===== config.mk =====
export PLATFORM = asap7
export DESIGN_NAME = multicycle_control
export DESIGN_NICKNAME = d
export VERILOG_FILES = /design/src/rtl/multicycle_control_pkg.sv /design/src/rtl/multicycle_control_output_decoder.sv /design/src/rtl/multicycle_control.sv
export SDC_FILE = /design/constraint.sdc
export NUM_CORES = 1
export LEC_CHECK = 0
export ABC_AREA = 1
export ABC_CLOCK_PERIOD_IN_PS = 140
export BUFFER_PORTS_ARGS = -buffer_cell BUFx2_ASAP7_75t_R
export CAP_MARGIN = 30
export CELL_PAD_IN_SITES_DETAIL_PLACEMENT = 0
export CELL_PAD_IN_SITES_GLOBAL_PLACEMENT = 1
export CORE_MARGIN = 1.2
export CORE_UTILIZATION = 38
export CORNER = BC
export CTS_CLUSTER_DIAMETER = 15
export DETAILED_ROUTE_END_ITERATION = 8
export GPL_TIMING_DRIVEN = 0
export PLACE_DENSITY_LB_ADDON = 0.1
export SLEW_MARGIN = 10
export SYNTH_ARGS = -nofsm -noshare
export SYNTH_HDL_FRONTEND = slang
export SYNTH_SLANG_ARGS = --single-unit

===== constraint.sdc =====
# times in ps, capacitances in fF
create_clock -name clk -period 140 [get_ports clk]
set_input_delay 14 -clock clk [delete_from_list [all_inputs] [get_ports clk]]
set_output_delay 14 -clock clk [all_outputs]
set_load 10 [all_outputs]

===== src/rtl/multicycle_control_pkg.sv =====
// Shared definitions for the multicycle controller: FSM states, opcodes,
// ALU operation encodings, datapath select encodings and the control word.
package multicycle_control_pkg;

   typedef enum logic [3:0] {
      FETCH,
      DECODE,
      MEMADR,
      MEMRD,
      MEMWB,
      MEMWR,
      EXECUTE,
      ALUWB,
      BEQ,
      ADDIEX,
      ADDIWB,
      JUMP
   } stateT;

   // Primary opcodes taken from instr[31:26]
   typedef enum logic [5:0] {
      OP_RTYPE = 6'b000000,
      OP_J     = 6'b000010,
      OP_BEQ   = 6'b000100,
      OP_ADDI  = 6'b001000,
      OP_LW    = 6'b100011,
      OP_SW    = 6'b101011
   } opcodeT;

   // aluOp as seen by the ALU decoder; the ALU decoder uses this same type
   typedef enum logic [1:0] {
      ALUOP_ADD   = 2'b00,
      ALUOP_SUB   = 2'b01,
      ALUOP_FUNCT = 2'b10
   } aluOpT;

   // Second ALU operand: register B, constant 4, sign-extended immediate,
   // or the shifted immediate used for the branch target
   typedef enum logic [1:0] {
      SRCB_REG    = 2'b00,
      SRCB_FOUR   = 2'b01,
      SRCB_IMM    = 2'b10,
      SRCB_BRANCH = 2'b11
   } srcBT;

   // Next PC: ALU result, registered ALU result (branch target), jump target
   typedef enum logic [1:0] {
      PCSRC_ALU    = 2'b00,
      PCSRC_TARGET = 2'b01,
      PCSRC_JUMP   = 2'b10
   } pcSrcT;

   // Raw per-state control word, before any mem_ready/zero qualification
   typedef struct packed {
      logic       memReq;
      logic       iOrD;
      logic       irWrite;
      logic       pcWrite;
      logic       branch;
      logic       regDst;
      logic       memToReg;
      logic       regWrite;
      logic       memWrite;
      logic       aluSrcA;
      logic [1:0] aluSrcB;
      logic [1:0] pcSrc;
      logic [1:0] aluOp;
   } ctrlWordT;

   // True for every opcode the controller knows how to sequence
   function automatic logic isSupported(input logic [5:0] op);
      case (op)
         OP_RTYPE, OP_J, OP_BEQ, OP_ADDI, OP_LW, OP_SW: return 1'b1;
         default:                                       return 1'b0;
      endcase
   endfunction

endpackage


===== src/rtl/multicycle_control_output_decoder.sv =====
// Pure state-to-control-word map for the multicycle controller. Strobes that
// depend on mem_ready or zero are emitted unqualified; the top gates them.
import multicycle_control_pkg::*;

module mc_output_decoder (
   input  stateT    i_state,
   output ctrlWordT o_ctrl
);

   // Map each FSM state to its raw control word; anything unlisted stays 0
   always_comb begin
      o_ctrl = '0;
      case (i_state)
         FETCH: begin
            o_ctrl.memReq  = 1'b1;
            o_ctrl.irWrite = 1'b1;
            o_ctrl.pcWrite = 1'b1;
            o_ctrl.aluSrcB = SRCB_FOUR;
            o_ctrl.aluOp   = ALUOP_ADD;
            o_ctrl.pcSrc   = PCSRC_ALU;
         end
         DECODE: begin
            o_ctrl.aluSrcB = SRCB_BRANCH;
            o_ctrl.aluOp   = ALUOP_ADD;
         end
         MEMADR: begin
            o_ctrl.aluSrcA = 1'b1;
            o_ctrl.aluSrcB = SRCB_IMM;
            o_ctrl.aluOp   = ALUOP_ADD;
         end
         MEMRD: begin
            o_ctrl.memReq = 1'b1;
            o_ctrl.iOrD   = 1'b1;
         end
         MEMWB: begin
            o_ctrl.memToReg = 1'b1;
            o_ctrl.regWrite = 1'b1;
         end
         MEMWR: begin
            o_ctrl.memReq   = 1'b1;
            o_ctrl.iOrD     = 1'b1;
            o_ctrl.memWrite = 1'b1;
         end
         EXECUTE: begin
            o_ctrl.aluSrcA = 1'b1;
            o_ctrl.aluSrcB = SRCB_REG;
            o_ctrl.aluOp   = ALUOP_FUNCT;
         end
         ALUWB: begin
            o_ctrl.regDst   = 1'b1;
            o_ctrl.regWrite = 1'b1;
         end
         BEQ: begin
            o_ctrl.aluSrcA = 1'b1;
            o_ctrl.aluSrcB = SRCB_REG;
            o_ctrl.aluOp   = ALUOP_SUB;
            o_ctrl.pcSrc   = PCSRC_TARGET;
            o_ctrl.branch  = 1'b1;
         end
         ADDIEX: begin
            o_ctrl.aluSrcA = 1'b1;
            o_ctrl.aluSrcB = SRCB_IMM;
            o_ctrl.aluOp   = ALUOP_ADD;
         end
         ADDIWB: begin
            o_ctrl.regWrite = 1'b1;
         end
         JUMP: begin
            o_ctrl.pcSrc   = PCSRC_JUMP;
            o_ctrl.pcWrite = 1'b1;
         end
         default: ;
      endcase
   end

endmodule


===== src/rtl/multicycle_control.sv =====
// Multicycle MIPS-style main controller. Sequences fetch/decode/execute
// states, holds on memory handshakes and qualifies PC and IR strobes.
import multicycle_control_pkg::*;

module multicycle_control (
   input  logic       clk,
   input  logic       rst_n,
   input  logic [5:0] opcode,
   input  logic       zero,
   input  logic       mem_ready,
   output logic       mem_req,
   output logic       iOrD,
   output logic       irWrite,
   output logic       regDst,
   output logic       memToReg,
   output logic       regWrite,
   output logic       memWrite,
   output logic       aluSrcA,
   output logic [1:0] aluSrcB,
   output logic [1:0] pcSrc,
   output logic [1:0] aluOp,
   output logic       pcEn,
   output logic       illegal_op
);

   stateT      r_state;
   stateT      w_nextState;
   logic [5:0] r_opcode;
   logic       r_run;
   ctrlWordT   w_rawCtrl;
   ctrlWordT   w_ctrl;

   // r_run stays low through reset so the first FETCH starts on the first
   // clock edge after release, not while reset is still being deasserted
   always_ff @(posedge clk or negedge rst_n) begin
      if (!rst_n) begin
         r_state <= FETCH;
         r_run   <= 1'b0;
      end else begin
         r_state <= w_nextState;
         r_run   <= 1'b1;
      end
   end

   // Capture the opcode in DECODE so MEMADR routes on a stable value
   always_ff @(posedge clk or negedge rst_n) begin
      if (!rst_n) begin
         r_opcode <= 6'b000000;
      end else if (r_state == DECODE) begin
         r_opcode <= opcode;
      end
   end

   // Next-state selection; only FETCH/MEMRD/MEMWR look at mem_ready
   always_comb begin
      w_nextState = r_state;
      case (r_state)
         FETCH: begin
            if (r_run && mem_ready) w_nextState = DECODE;
         end
         DECODE: begin
            case (opcode)
               OP_LW, OP_SW: w_nextState = MEMADR;
               OP_RTYPE:     w_nextState = EXECUTE;
               OP_BEQ:       w_nextState = BEQ;
               OP_ADDI:      w_nextState = ADDIEX;
               OP_J:         w_nextState = JUMP;
               default:      w_nextState = FETCH;
            endcase
         end
         MEMADR:  w_nextState = (r_opcode == OP_LW) ? MEMRD : MEMWR;
         MEMRD:   w_nextState = mem_ready ? MEMWB : MEMRD;
         MEMWB:   w_nextState = FETCH;
         MEMWR:   w_nextState = mem_ready ? FETCH : MEMWR;
         EXECUTE: w_nextState = ALUWB;
         ALUWB:   w_nextState = FETCH;
         BEQ:     w_nextState = FETCH;
         ADDIEX:  w_nextState = ADDIWB;
         ADDIWB:  w_nextState = FETCH;
         JUMP:    w_nextState = FETCH;
         default: w_nextState = FETCH;
      endcase
   end

   mc_output_decoder u_outputDecoder (
      .i_state (r_state),
      .o_ctrl  (w_rawCtrl)
   );

   // Qualify fetch strobes with mem_ready, silence everything until running,
   // and form pcEn from the unconditional and branch-taken PC writes
   always_comb begin
      w_ctrl = w_rawCtrl;
      if (r_state == FETCH) begin
         w_ctrl.irWrite = w_rawCtrl.irWrite & mem_ready;
         w_ctrl.pcWrite = w_rawCtrl.pcWrite & mem_ready;
      end
      if (!r_run) begin
         w_ctrl = '0;
      end
      mem_req    = w_ctrl.memReq;
      iOrD       = w_ctrl.iOrD;
      irWrite    = w_ctrl.irWrite;
      regDst     = w_ctrl.regDst;
      memToReg   = w_ctrl.memToReg;
      regWrite   = w_ctrl.regWrite;
      memWrite   = w_ctrl.memWrite;
      aluSrcA    = w_ctrl.aluSrcA;
      aluSrcB    = w_ctrl.aluSrcB;
      pcSrc      = w_ctrl.pcSrc;
      aluOp      = w_ctrl.aluOp;
      pcEn       = w_ctrl.pcWrite | (w_ctrl.branch & zero);
      illegal_op = r_run & (r_state == DECODE) & ~isSupported(opcode);
   end

endmodule


==> results of run 1 <==
power by group through the flow:
| stage | sequential, W | clock (W) | combinational [W] |
|---|---|---|---|
| CTS | 0.000197 | 0.0000790 | 0.000553 |
| floorplan | 0.000200 | 0 | 0.000370 |
| finish | 0.000197 | 0.0000773 | 0.000565 |
| global placement | 0.000203 | 0 | 0.000425 |
| detailed placement | 0.000204 | 0 | 0.000426 |
| global route | 0.000200 | 0.0000831 | 0.000588 |
worst paths after layout:
kind,end,depth (start not counted)
min in group asynchronous,r_opcode[0]$_DFFE_PN0P_,3
min reg2reg,r_opcode[3]$_DFFE_PN0P_,2
min,r_opcode[2]$_DFFE_PN0P_,2
max,aluSrcA,6
max in group asynchronous,r_opcode[2]$_DFFE_PN0P_,3
max reg2reg,r_state[1]$_DFFE_PN0P_,9
cells by family after synthesis:
family	Yosys count	share of synthesized area (%)
and+or+nand+nor	75	49.9
buffers and inverters	21	9.92
AOI/OAI and AO/OA	18	13.2
DFF	11	26.8
other	1	0.281
registers in the layout, summed over array words and instances (netlist names):
register / count
r_state: 4
r_run: 1
r_opcode: 6
layout make-up:
cell class | count | share of cell area (%)
buffer | 5 | 2.81
tie | 12 | 2.02
sequential | 11 | 16.1
multi-input combinational | 93 | 42.3
tap | 46 | 5.17
clock buffer | 4 | 1.12
inverter | 16 | 3.88
timing repair buffer | 57 | 26.6
placed cells by master (no fill, tap or decap), types with 3 or more instances in the layout:
cell,count
INVx1,9
NOR2x2,9
NOR2x1,18
INVx2,3
TIEHIx1,12
AND3x4,3
AO21x2,5
BUFx6f,23
BUFx12f,6
NAND2x1,16
NAND3x1,7
NAND2x2,9
AND2x2,3
AND2x4,4
BUFx2,16
DFFASRHQNx1,11
BUFx3,21
AOI21x1,6
stage by stage:
stage	utilization [%]	setup WS, ps	setup TNS [ps]	power, W	hold slack (ps)
5_1_grt	66.1	-61.8	-1049	0.000871	2.46
2_1_floorplan	-	-39.8	-249	0.000570	-2.90
4_1_cts	64.6	-56.4	-885	0.000830	0.605
3_5_place_dp	51.0	-51.2	-568	0.000630	18.4
3_3_place_gp	51.0	-51.0	-539	0.000628	18.5
6_report	66.1	-56.9	-930	0.000839	3.35
Yosys cell counts (all sizes together):
library cell  number  share of area, %
AND2               7               4.3
AND3               6               3.4
AND4               1              0.75
AO21               7               4.3
AOI21              6               4.5
AOI211             2               2.2
BUF                5               4.2
DFFASRHQN         11                27
INV               16               5.7
NAND2             25                16
NAND3              7               7.2
NOR2              27                17
NOR3               2               2.1
OA21               1              0.65
OA211              1              0.75
OAI21              1              0.75
TIEHI              1              0.28
layer usage:
metal | track usage, % | vias to the layer above
M7 | 0 | -
M6 | 0 | 0
M5 | 2.50 | 0
M4 | 2.08 | 23
M3 | 11.5 | 44
M2 | 10.9 | 668
M1 | - | 525
timing repair:
| item | CTS | global route |
|---|---|---|
| setup endpoints to repair | 25 | 25 |
| setup buffers | 25 | 7 |
| hold buffers | 2 | 1 |
| endpoints found under the hold margin | 11 | 1 |
| gates resized for setup | 71 | 6 |
| pin swaps | 17 | 7 |
| cloned | 0 | 0 |
==> run summary, run 1 <==
status = finished, violations left
violated checks = negative setup slack
Highest Signal Layer = M5
CP Launch Type = flip-flop
Initial DRC Count = 7
Final setup violation count = 25
DR DRC count = 0
endpoints failing hold = 0
core area = 39.2 µm²
CTS tree = done
Synth cell types = 25
DIE WIDTH = 8.80 µm
Worst-path clk slew = 15 ps
CP startpoint = r_state[0]$_DFFE_PN0P_
# diodes = 0
PortBufs = 25
total I/O pin count = 26
gpl congestion = 0.488
number of global-route vias before repair = 1,294
design area = 25.9 µm²
hpwl dp = 248 µm
sequential share of power = 23.4%
Crit Path Max Fanout = 4
pin count of the biggest net entering global routing = 12
antenna-violating nets left = 0
routed length per instance = 1.36 µm
M3 WL = 168 µm
DP Area = 20.0 µm²
CTS Root Buffer Type = BUFx2
PD cells = 32,300 nW/µm²
grt ovf = 0
period utilization = 141%
via count = 1,260
worst hold path class = in2reg
Peak VDD IR = 8.52 mV
Initial Utilization = 39.7%
Lkg Pwr = 19.6 nW
maximum clock path buffer count = 2
fraction of layout cells with a size suffix above 1 = 55.6%
H-tree Lvls = 1
Syn. warnings = 1
FF+latch count, synth = 11
WP buf/inv = 2
GRT Util Overall = 5.56%
M2 Routed Length = 124 µm
drt first pass iters = 2
cell family with most CP delay = flip-flops
layout filler cell count = 225
Psw = 0.000380 W
synthesized area per cell = 0.124 µm²
critical path's largest stage delay = 57 ps
Clk pwr share = 9.2%
critical-path cell list = BUFx3, NAND2x2, NOR2x1, AO21x1, AND2x4, BUFx12f
clk sinks = 11
cts bufs inserted = 3
Gate power share = 67.3%
kind of critical path = reg2out
min cycle time layout = 197 ps
worst skew pair latency = 30 ps
Post-Route WL = 332 µm
cells after synthesis = 126
Worst EP required = 126 ps
Rel. slew slack = 87.0%
Slew Viols, Final = 0
Die Y = 8.80 µm
num rows = 23
post-synthesis sequential area ratio = 26.8%
slowest CP cell = DFFASRHQNx1
Int Pwr = 0.000459 W
Setup crit end kind = primary output
Multi-input gate area = 11.0 µm²
number of max-cap violations = 0
synthesized area = 15.6 µm²
worst r2r src = r_state[0]$_DFFE_PN0P_
R2R setup slack = -33 ps
area occupied by registers = 4.17 µm²
Switching Share = 45.3%
first-pass GRT wire length = 547 µm
RSZ-0062 raised after global routing = true
Fin Clk Skew = 1.77 ps
Max Clk Rate = 5.08 GHz
Finished Layout Cells = 244
wire length on M4 = 18 µm
Area Overhead vs Synth = 66.4%
Worst Path Arrival = 183 ps
setup ws final = -56.9 ps
Worst-Margin Slew = 41.5 ps
Final #Nets = 209
hold_sp = opcode[2]
full die area = 77.5 µm²
via-per-instance ratio = 5.16
Cells after DPL = 208
(Power assumes the default switching activity.)
==> run 2: changes to the inputs <==
Settings changed: CORE_UTILIZATION 38 to 35, SYNTH_HIERARCHICAL from default to 1, SYNTH_MINIMUM_KEEP_SIZE from default to 0.
==> run 2 against run 1 <==
Against the previous run: the run still ends with negative setup slack unresolved; sequential power grew 9%; register-to-register slack lost 14 ps; total power grew 95%; critical path type unchanged.
==> run summary, run 2 <==
status = finished, violations left
violated checks = negative setup slack
# diodes = 0 (unchanged)
Final #Nets = 240 (+15%)
Clk pwr share = 4.8% (-4.4 points)
cells after synthesis = 162 (+29%)
worst skew pair latency = 30 ps (about the same)
Psw = 0.000795 W (+110%)
Synth area leaders = DFFASRHQNx1, NOR2x1, AND2x2, NAND2x1, NAND3x1
PortBufs = 24 (-4.0%)
CTS Root Buffer Type = BUFx2
Largest Register = r_opcode
number of global-route vias before repair = 1,447 (+12%)
clk sinks = 11 (unchanged)
min cycle time layout = 205 ps (+8.19 ps)
via count = 1,409 (+12%)
num rows = 26 (+13%)
fraction of layout cells with a size suffix above 1 = 55.0% (-0.53 points)
setup ws final = -65.1 ps (-8.19 ps)
Post-Route WL = 392 µm (+18%)
critical path's largest stage delay = 44 ps (-13 ps)
Gate power share = 82.1% (+15 points)
core area = 50.8 µm² (+29%)
FF+latch count, synth = 11 (unchanged)
slowest CP cell = DFFASRHQNx1
critical-path cell list = BUFx6f, INVx8, BUFx12f, NOR2x2, AND2x4, BUFx6f, NAND3x2, OAI21x1, BUFx6f
worst hold path class = in2reg
drt first pass iters = 3 (+1)
most frequent cells in the layout = BUFx3, NAND2x1, NOR2x1
Peak VDD IR = 8.76 mV (+2.8%)
Post-synth top cells = NOR2x1, AND2x2, NAND2x1, INVx1, DFFASRHQNx1
PD cells = 55,100 nW/µm² (+70%)
antenna-violating nets left = 0 (unchanged)
post-synthesis async set-or-reset flop share = 100% (unchanged)
DIE WIDTH = 9.69 µm (+10%)
Initial DRC Count = 21 (+14)
synthesized area = 18.6 µm² (+19%)
RSZ-0062 raised after global routing = true
total I/O pin count = 26 (unchanged)
Synth cell types = 31 (+24%)
worst hold slack = 1.27 ps (-2.07 ps)
Worst EP required = 126 ps (about the same)
Primary FF master, synth = DFFASRHQNx1
kind of critical path = reg2out
Worst Path Arrival = 191 ps (+8 ps)
period utilization = 146% (+5.9 points)
Worst-path clk slew = 16 ps (about the same)
Setup WS pre-CTS = -44.8 ps (+6.41 ps)
post-synthesis sequential area ratio = 22.4% (-4.4 points)
Switching Share = 48.5% (+3.3 points)
CTS tree = done
setup tns final = -1286 ps (-356 ps)
synthesized area per cell = 0.115 µm² (-7.1%)
full die area = 94.0 µm² (+21%)
grt ovf = 0 (unchanged)
GRT Util Overall = 5.21% (-0.35 points)
hpwl dp = 292 µm (+18%)
maximum clock path buffer count = 2 (unchanged)
post-synth top area share = 22.4% (-4.4 points)
CP Launch Type = flip-flop
largest registers = r_opcode x6, r_state x4, r_run x1
Int Pwr = 0.000843 W (+84%)
Worst-Margin Slew = 42.5 ps (+1.02 ps)
number of max-cap violations = 0 (unchanged)
pin count of the biggest net entering global routing = 12 (unchanged)
max reg flops = 6 (unchanged)
Fin Clk Skew = 1.64 ps (-0.123 ps)
commonest non-fill, non-tap cell in the layout = BUFx3
Slew Viols, Final = 0 (unchanged)
gpl congestion = 0.541 (+11%)
Syn. warnings = 33 (+32)
Rel. slew slack = 86.7% (-0.32 points)
most frequent cell after synthesis = NOR2x1
endpoints failing hold = 0 (unchanged)
WP buf/inv = 5 (+3)
Die Y = 9.69 µm (+10%)
Initial Utilization = 36.7% (-3.1 points)
core utilization of the finished layout = 58.5% (-7.6 points)
Lkg Pwr = 22.6 nW (+15%)
sequential share of power = 13.2% (-10 points)
routed length per instance = 1.40 µm (+2.5%)
H-tree Lvls = 1 (unchanged)
Max Clk Rate = 4.88 GHz (-4.0%)
cts bufs inserted = 3 (unchanged)
via-per-instance ratio = 5.01 (-2.9%)
Crit Path Max Fanout = 6 (+2)
Setup crit end kind = primary output
Area Overhead vs Synth = 59.6%
DR DRC count = 0 (unchanged)
Final setup violation count = 26 (+4.0%)
first-pass GRT wire length = 654 µm (+20%)
most frequent cell on the critical path = BUFx6f
cell taking the most area after synthesis = DFFASRHQNx1
cell family with most CP delay = buffers and inverters
-- run 2: cell count changes in the layout (fill, tap and decap cells not counted), moves of 3 or more --
cell | previous run | this run
AND3x4 | 3 | 0
AND2x4 | 4 | 17
BUFx6f | 23 | 15
BUFx12f | 6 | 11
INVx1 | 9 | 13
OAI21x1 | 1 | 7
NAND2x1 | 16 | 19
AND2x2 | 3 | 7
NAND2x2 | 9 | 6
-- run 2: area by class of cell --
class | count | area [µm²]
Buffer | 9 | 1.22
Timing Repair inverter | 1 | 0.0875
Tie cell | 12 | 0.525
Timing Repair Buffer | 51 | 6.65
Inverter | 26 | 1.69
Multi-Input combinational cell | 115 | 13.6
Fill cell | 277 | 21.1
Tap cell | 52 | 1.52
Sequential cell | 11 | 4.17
Clock buffer | 4 | 0.292
-- run 2: cell families (layout without fill, tap and decap cells) --
logic type	after synthesis	count (layout)	share of synthesized area, %
buffers and inverters	35	91	12.8
AND/OR/NAND/NOR	92	92	50.1
flip-flops	11	11	22.4
AO/OA/AOI/OAI	23	23	14.5
other	1	12	0.235
-- run 2: power by group through the flow --
stage / registers, W / logic, W / clock network [W]
floorplan: 0.000215 / 0.000923 / 0
global placement: 0.000217 / 0.00102 / 0
detailed placement: 0.000219 / 0.00103 / 0
CTS: 0.000216 / 0.00127 / 0.0000793
global route: 0.000218 / 0.00139 / 0.0000831
finish: 0.000215 / 0.00134 / 0.0000783
-- run 2: metal layers --
layer	up-vias	track usage [%]	wire length, µm
M1	612	-	-
M5	0	1.83	13
M4	18	1.34	14
M2	746	11.7	168
M7	-	0	0
M3	33	10.4	196
M6	0	0	0
-- run 2: worst paths after layout --
check	startpoint	to	slack [ps]	cells past startpoint
setup reg to reg	r_state[0]$_DFFE_PN0P_	r_opcode[5]$_DFFE_PN0P_	-48	10
hold / removal	opcode[5]	r_opcode[5]$_DFFE_PN0P_	1	2
min in group asynchronous	rst_n	r_opcode[1]$_DFFE_PN0P_	6	3
max in group asynchronous	rst_n	r_run$_DFF_PN0_	123	3
setup / recovery	r_state[1]$_DFFE_PN0P_	pcEn	-65	9
hold reg to reg	r_opcode[0]$_DFFE_PN0P_	r_opcode[0]$_DFFE_PN0P_	49	2
-- run 2: worst reg2reg max path, delay by kind of cell, from the launching register on --
family / cells / stage delay (ps)
AO/OA/AOI/OAI: 1 / 13
buffers and inverters: 6 / 85
flip-flops: 1 / 43
AND/OR/NAND/NOR: 3 / 35
-- run 2: metrics by stage --
step / std cells / cell area [µm²] / total power [W]
global placement: 249 / 24.1 / 0.00124
finish: 281 / 29.7 / 0.00164
detailed placement: 249 / 24.1 / 0.00125
floorplan: 173 / 20.8 / 0.00114
CTS: 273 / 28.7 / 0.00157
global route: 281 / 29.7 / 0.00169
-- run 2: repair_timing --
action | in CTS | in global routing
endpoints found under the hold margin | 11 | 0
setup buffers | 16 | 8
hold buffers | 2 | 0
setup endpoints to repair | 26 | 26
pin swaps | 11 | 7
gates resized for setup | 66 | 6
gates cloned | 2 | 0
==> run 3: changes to the inputs <==
Settings changed: ABC_CLOCK_PERIOD_IN_PS 140 to 250.
Clock period 140 ps to 250 ps, I/O delays scaled along.
==> run 3 against run 2 <==
Against the previous run: the run now ends clean; worst hold slack improved by 3.9 ps; first-iteration DRC count fell by 62%; cell count shrank 9.6%; global-route usage is 0.94 points lower.
==> run summary, run 3 (synthesis gave the netlist of run 2 again) <==
Die Y = 9.69 µm (unchanged)
CTS tree = done
Critical R2R Capture = r_opcode[2]$_DFFE_PN0P_
commonest non-fill, non-tap cell in the layout = BUFx2
PortBufs = 24 (unchanged)
largest registers = r_opcode x6, r_state x4, r_run x1
Final #Nets = 213 (-11%)
R2R cell count = 6 (-4)
wire length on M4 = 18 µm (+29%)
Fin Clk Skew = 2.50 ps (+0.857 ps)
antenna-violating nets left = 0 (unchanged)
num rows = 26 (unchanged)
Crit Path Max Fanout = 7 (+1)
Setup crit end kind = primary output
Worst-Margin Slew = 52.7 ps (+10.1 ps)
Max Clk Rate = 4.23 GHz
first-pass GRT wire length = 542 µm (-17%)
status = completed
Largest Register = r_opcode
cts bufs inserted = 3 (unchanged)
Worst Path Arrival = 211 ps (+20 ps)
via-per-instance ratio = 5.15 (+2.6%)
DP Area = 22.4 µm² (-7.3%)
Slew Viols, Final = 0 (unchanged)
Initial DRC Count = 8 (-62%)
M2 Routed Length = 130 µm (-23%)
fraction of layout cells with a size suffix above 1 = 41.1% (-14 points)
PD cells = 31,100 nW/µm² (-44%)
hpwl dp = 283 µm (-3.1%)
Worst-path clk slew = 17 ps (about the same)
Worst EP required = 225 ps (+99 ps)
via count = 1,307 (-7.2%)
RSZ-0062 raised after global routing = false
clk sinks = 11 (unchanged)
number of global-route vias before repair = 1,259 (-13%)
min cycle time layout = 236 ps
Lkg Pwr = 13.4 nW (-41%)
worst hold slack = 5.22 ps (+3.95 ps)
CP Launch Type = flip-flop
Final setup violation count = 0 (-100%)
worst hold path class = in2async
worst r2r src = r_state[3]$_DFFE_PN0P_
Initial Utilization = 36.7% (unchanged)
design area = 22.9 µm² (-23%)
R2R setup slack = 88 ps (+136 ps)
M4 Use GR = 1.30% (-0.042 points)
grt ovf = 0 (unchanged)
Peak VDD IR = 3.55 mV (-59%)
slowest CP cell = DFFASRHQNx1
critical-path cell list = BUFx6f, INVx2, INVx1, NOR2x1, AND2x2, BUFx2, NAND3x1, OAI21x1, BUFx3
critical path's largest stage delay = 43 ps (about the same)
max reg flops = 6 (unchanged)
H-tree Lvls = 1 (unchanged)
most frequent cells in the layout = BUFx2, NOR2x1, AND2x2
cell family with most CP delay = buffers and inverters
endpoints failing hold = 0 (unchanged)
routed length per instance = 1.25 µm (-11%)
Post-Route WL = 317 µm (-19%)
DIE WIDTH = 9.69 µm (unchanged)
M3 WL = 156 µm (-20%)
post-CTS setup buffers = 0 (-16)
# diodes = 0 (unchanged)
DR DRC count = 0 (unchanged)
worst skew pair latency = 30 ps (about the same)
busiest layer in global routing = M2
number of max-cap violations = 0 (unchanged)
full die area = 94.0 µm² (unchanged)
gpl congestion = 0.523 (-3.5%)
Rel. slew slack = 83.5% (-3.2 points)
GRT Util Overall = 4.28% (-0.94 points)
kind of critical path = reg2out
WP buf/inv = 5 (unchanged)
CTS Root Buffer Type = BUFx2
setup tns final = 0 ps (+1286 ps)
M2 GRT Util = 9.08% (-2.6 points)
core area = 50.8 µm² (unchanged)
Area Overhead vs Synth = 23.1%
pin count of the biggest net entering global routing = 12 (unchanged)
period utilization = 94.5%
M3 usage = 8.94% (-1.4 points)
drt first pass iters = 3 (unchanged)
maximum clock path buffer count = 2 (unchanged)
total I/O pin count = 26 (unchanged)
==> run 3: per-stage QoR <==
step | cells | utilization [%] | total power [W] | setup WS (ps)
floorplan | 173 | - | 0.000592 | 48.0
global placement | 249 | 44.0 | 0.000649 | 31.1
global route | 254 | 45.1 | 0.000743 | 3.24
CTS | 254 | 45.1 | 0.000718 | 7.93
detailed placement | 249 | 44.0 | 0.000651 | 30.2
finish | 254 | 45.1 | 0.000713 | 13.8
==> run 3: cell type report <==
class	count	area [µm²]
tie cells	12	0.525
inverters	26	1.40
multi-input cells	115	12.0
flip-flops and latches	11	4.17
plain buffers	9	0.991
repair buffers	25	1.84
fillers	291	27.9
well taps	52	1.52
clock buffers	4	0.452
==> run 3: how the worst max path moves through the flow <==
stage,slack (ps),startpoint,end,cells past startpoint
after floorplan,48,r_state[3]$_DFFE_PN0P_,pcEn,8
after global placement,31,r_state[3]$_DFFE_PN0P_,pcEn,9
after detailed placement,30,r_state[3]$_DFFE_PN0P_,pcEn,9
after CTS,8,r_state[3]$_DFFE_PN0P_,pcEn,9
after global routing,3,r_state[3]$_DFFE_PN0P_,pcEn,9
final,14,r_state[3]$_DFFE_PN0P_,pcEn,9
==> run 3: where the power goes <==
| part | total, W | switching, W | internal [W] |
|---|---|---|---|
| clock network | 0.0000657 | 0.0000228 | 0.0000429 |
| registers | 0.000119 | 0.0000172 | 0.000102 |
| logic | 0.000528 | 0.000333 | 0.000195 |
| total | 0.000713 | 0.000373 | 0.000340 |
==> run 3: timing repair <==
action	in CTS	in global routing
endpoints found under the setup margin	1	1
hold buffers	1	0
endpoints found under the hold margin	11	0
gates resized for setup	1	1
==> run 3: metal layers <==
metal | vias up | share of wire [%]
M1 | 559 | -
M2 | 689 | 41
M3 | 45 | 49
M4 | 14 | 5.7
M5 | 0 | 3.5
M6 | 0 | 0
M7 | - | 0
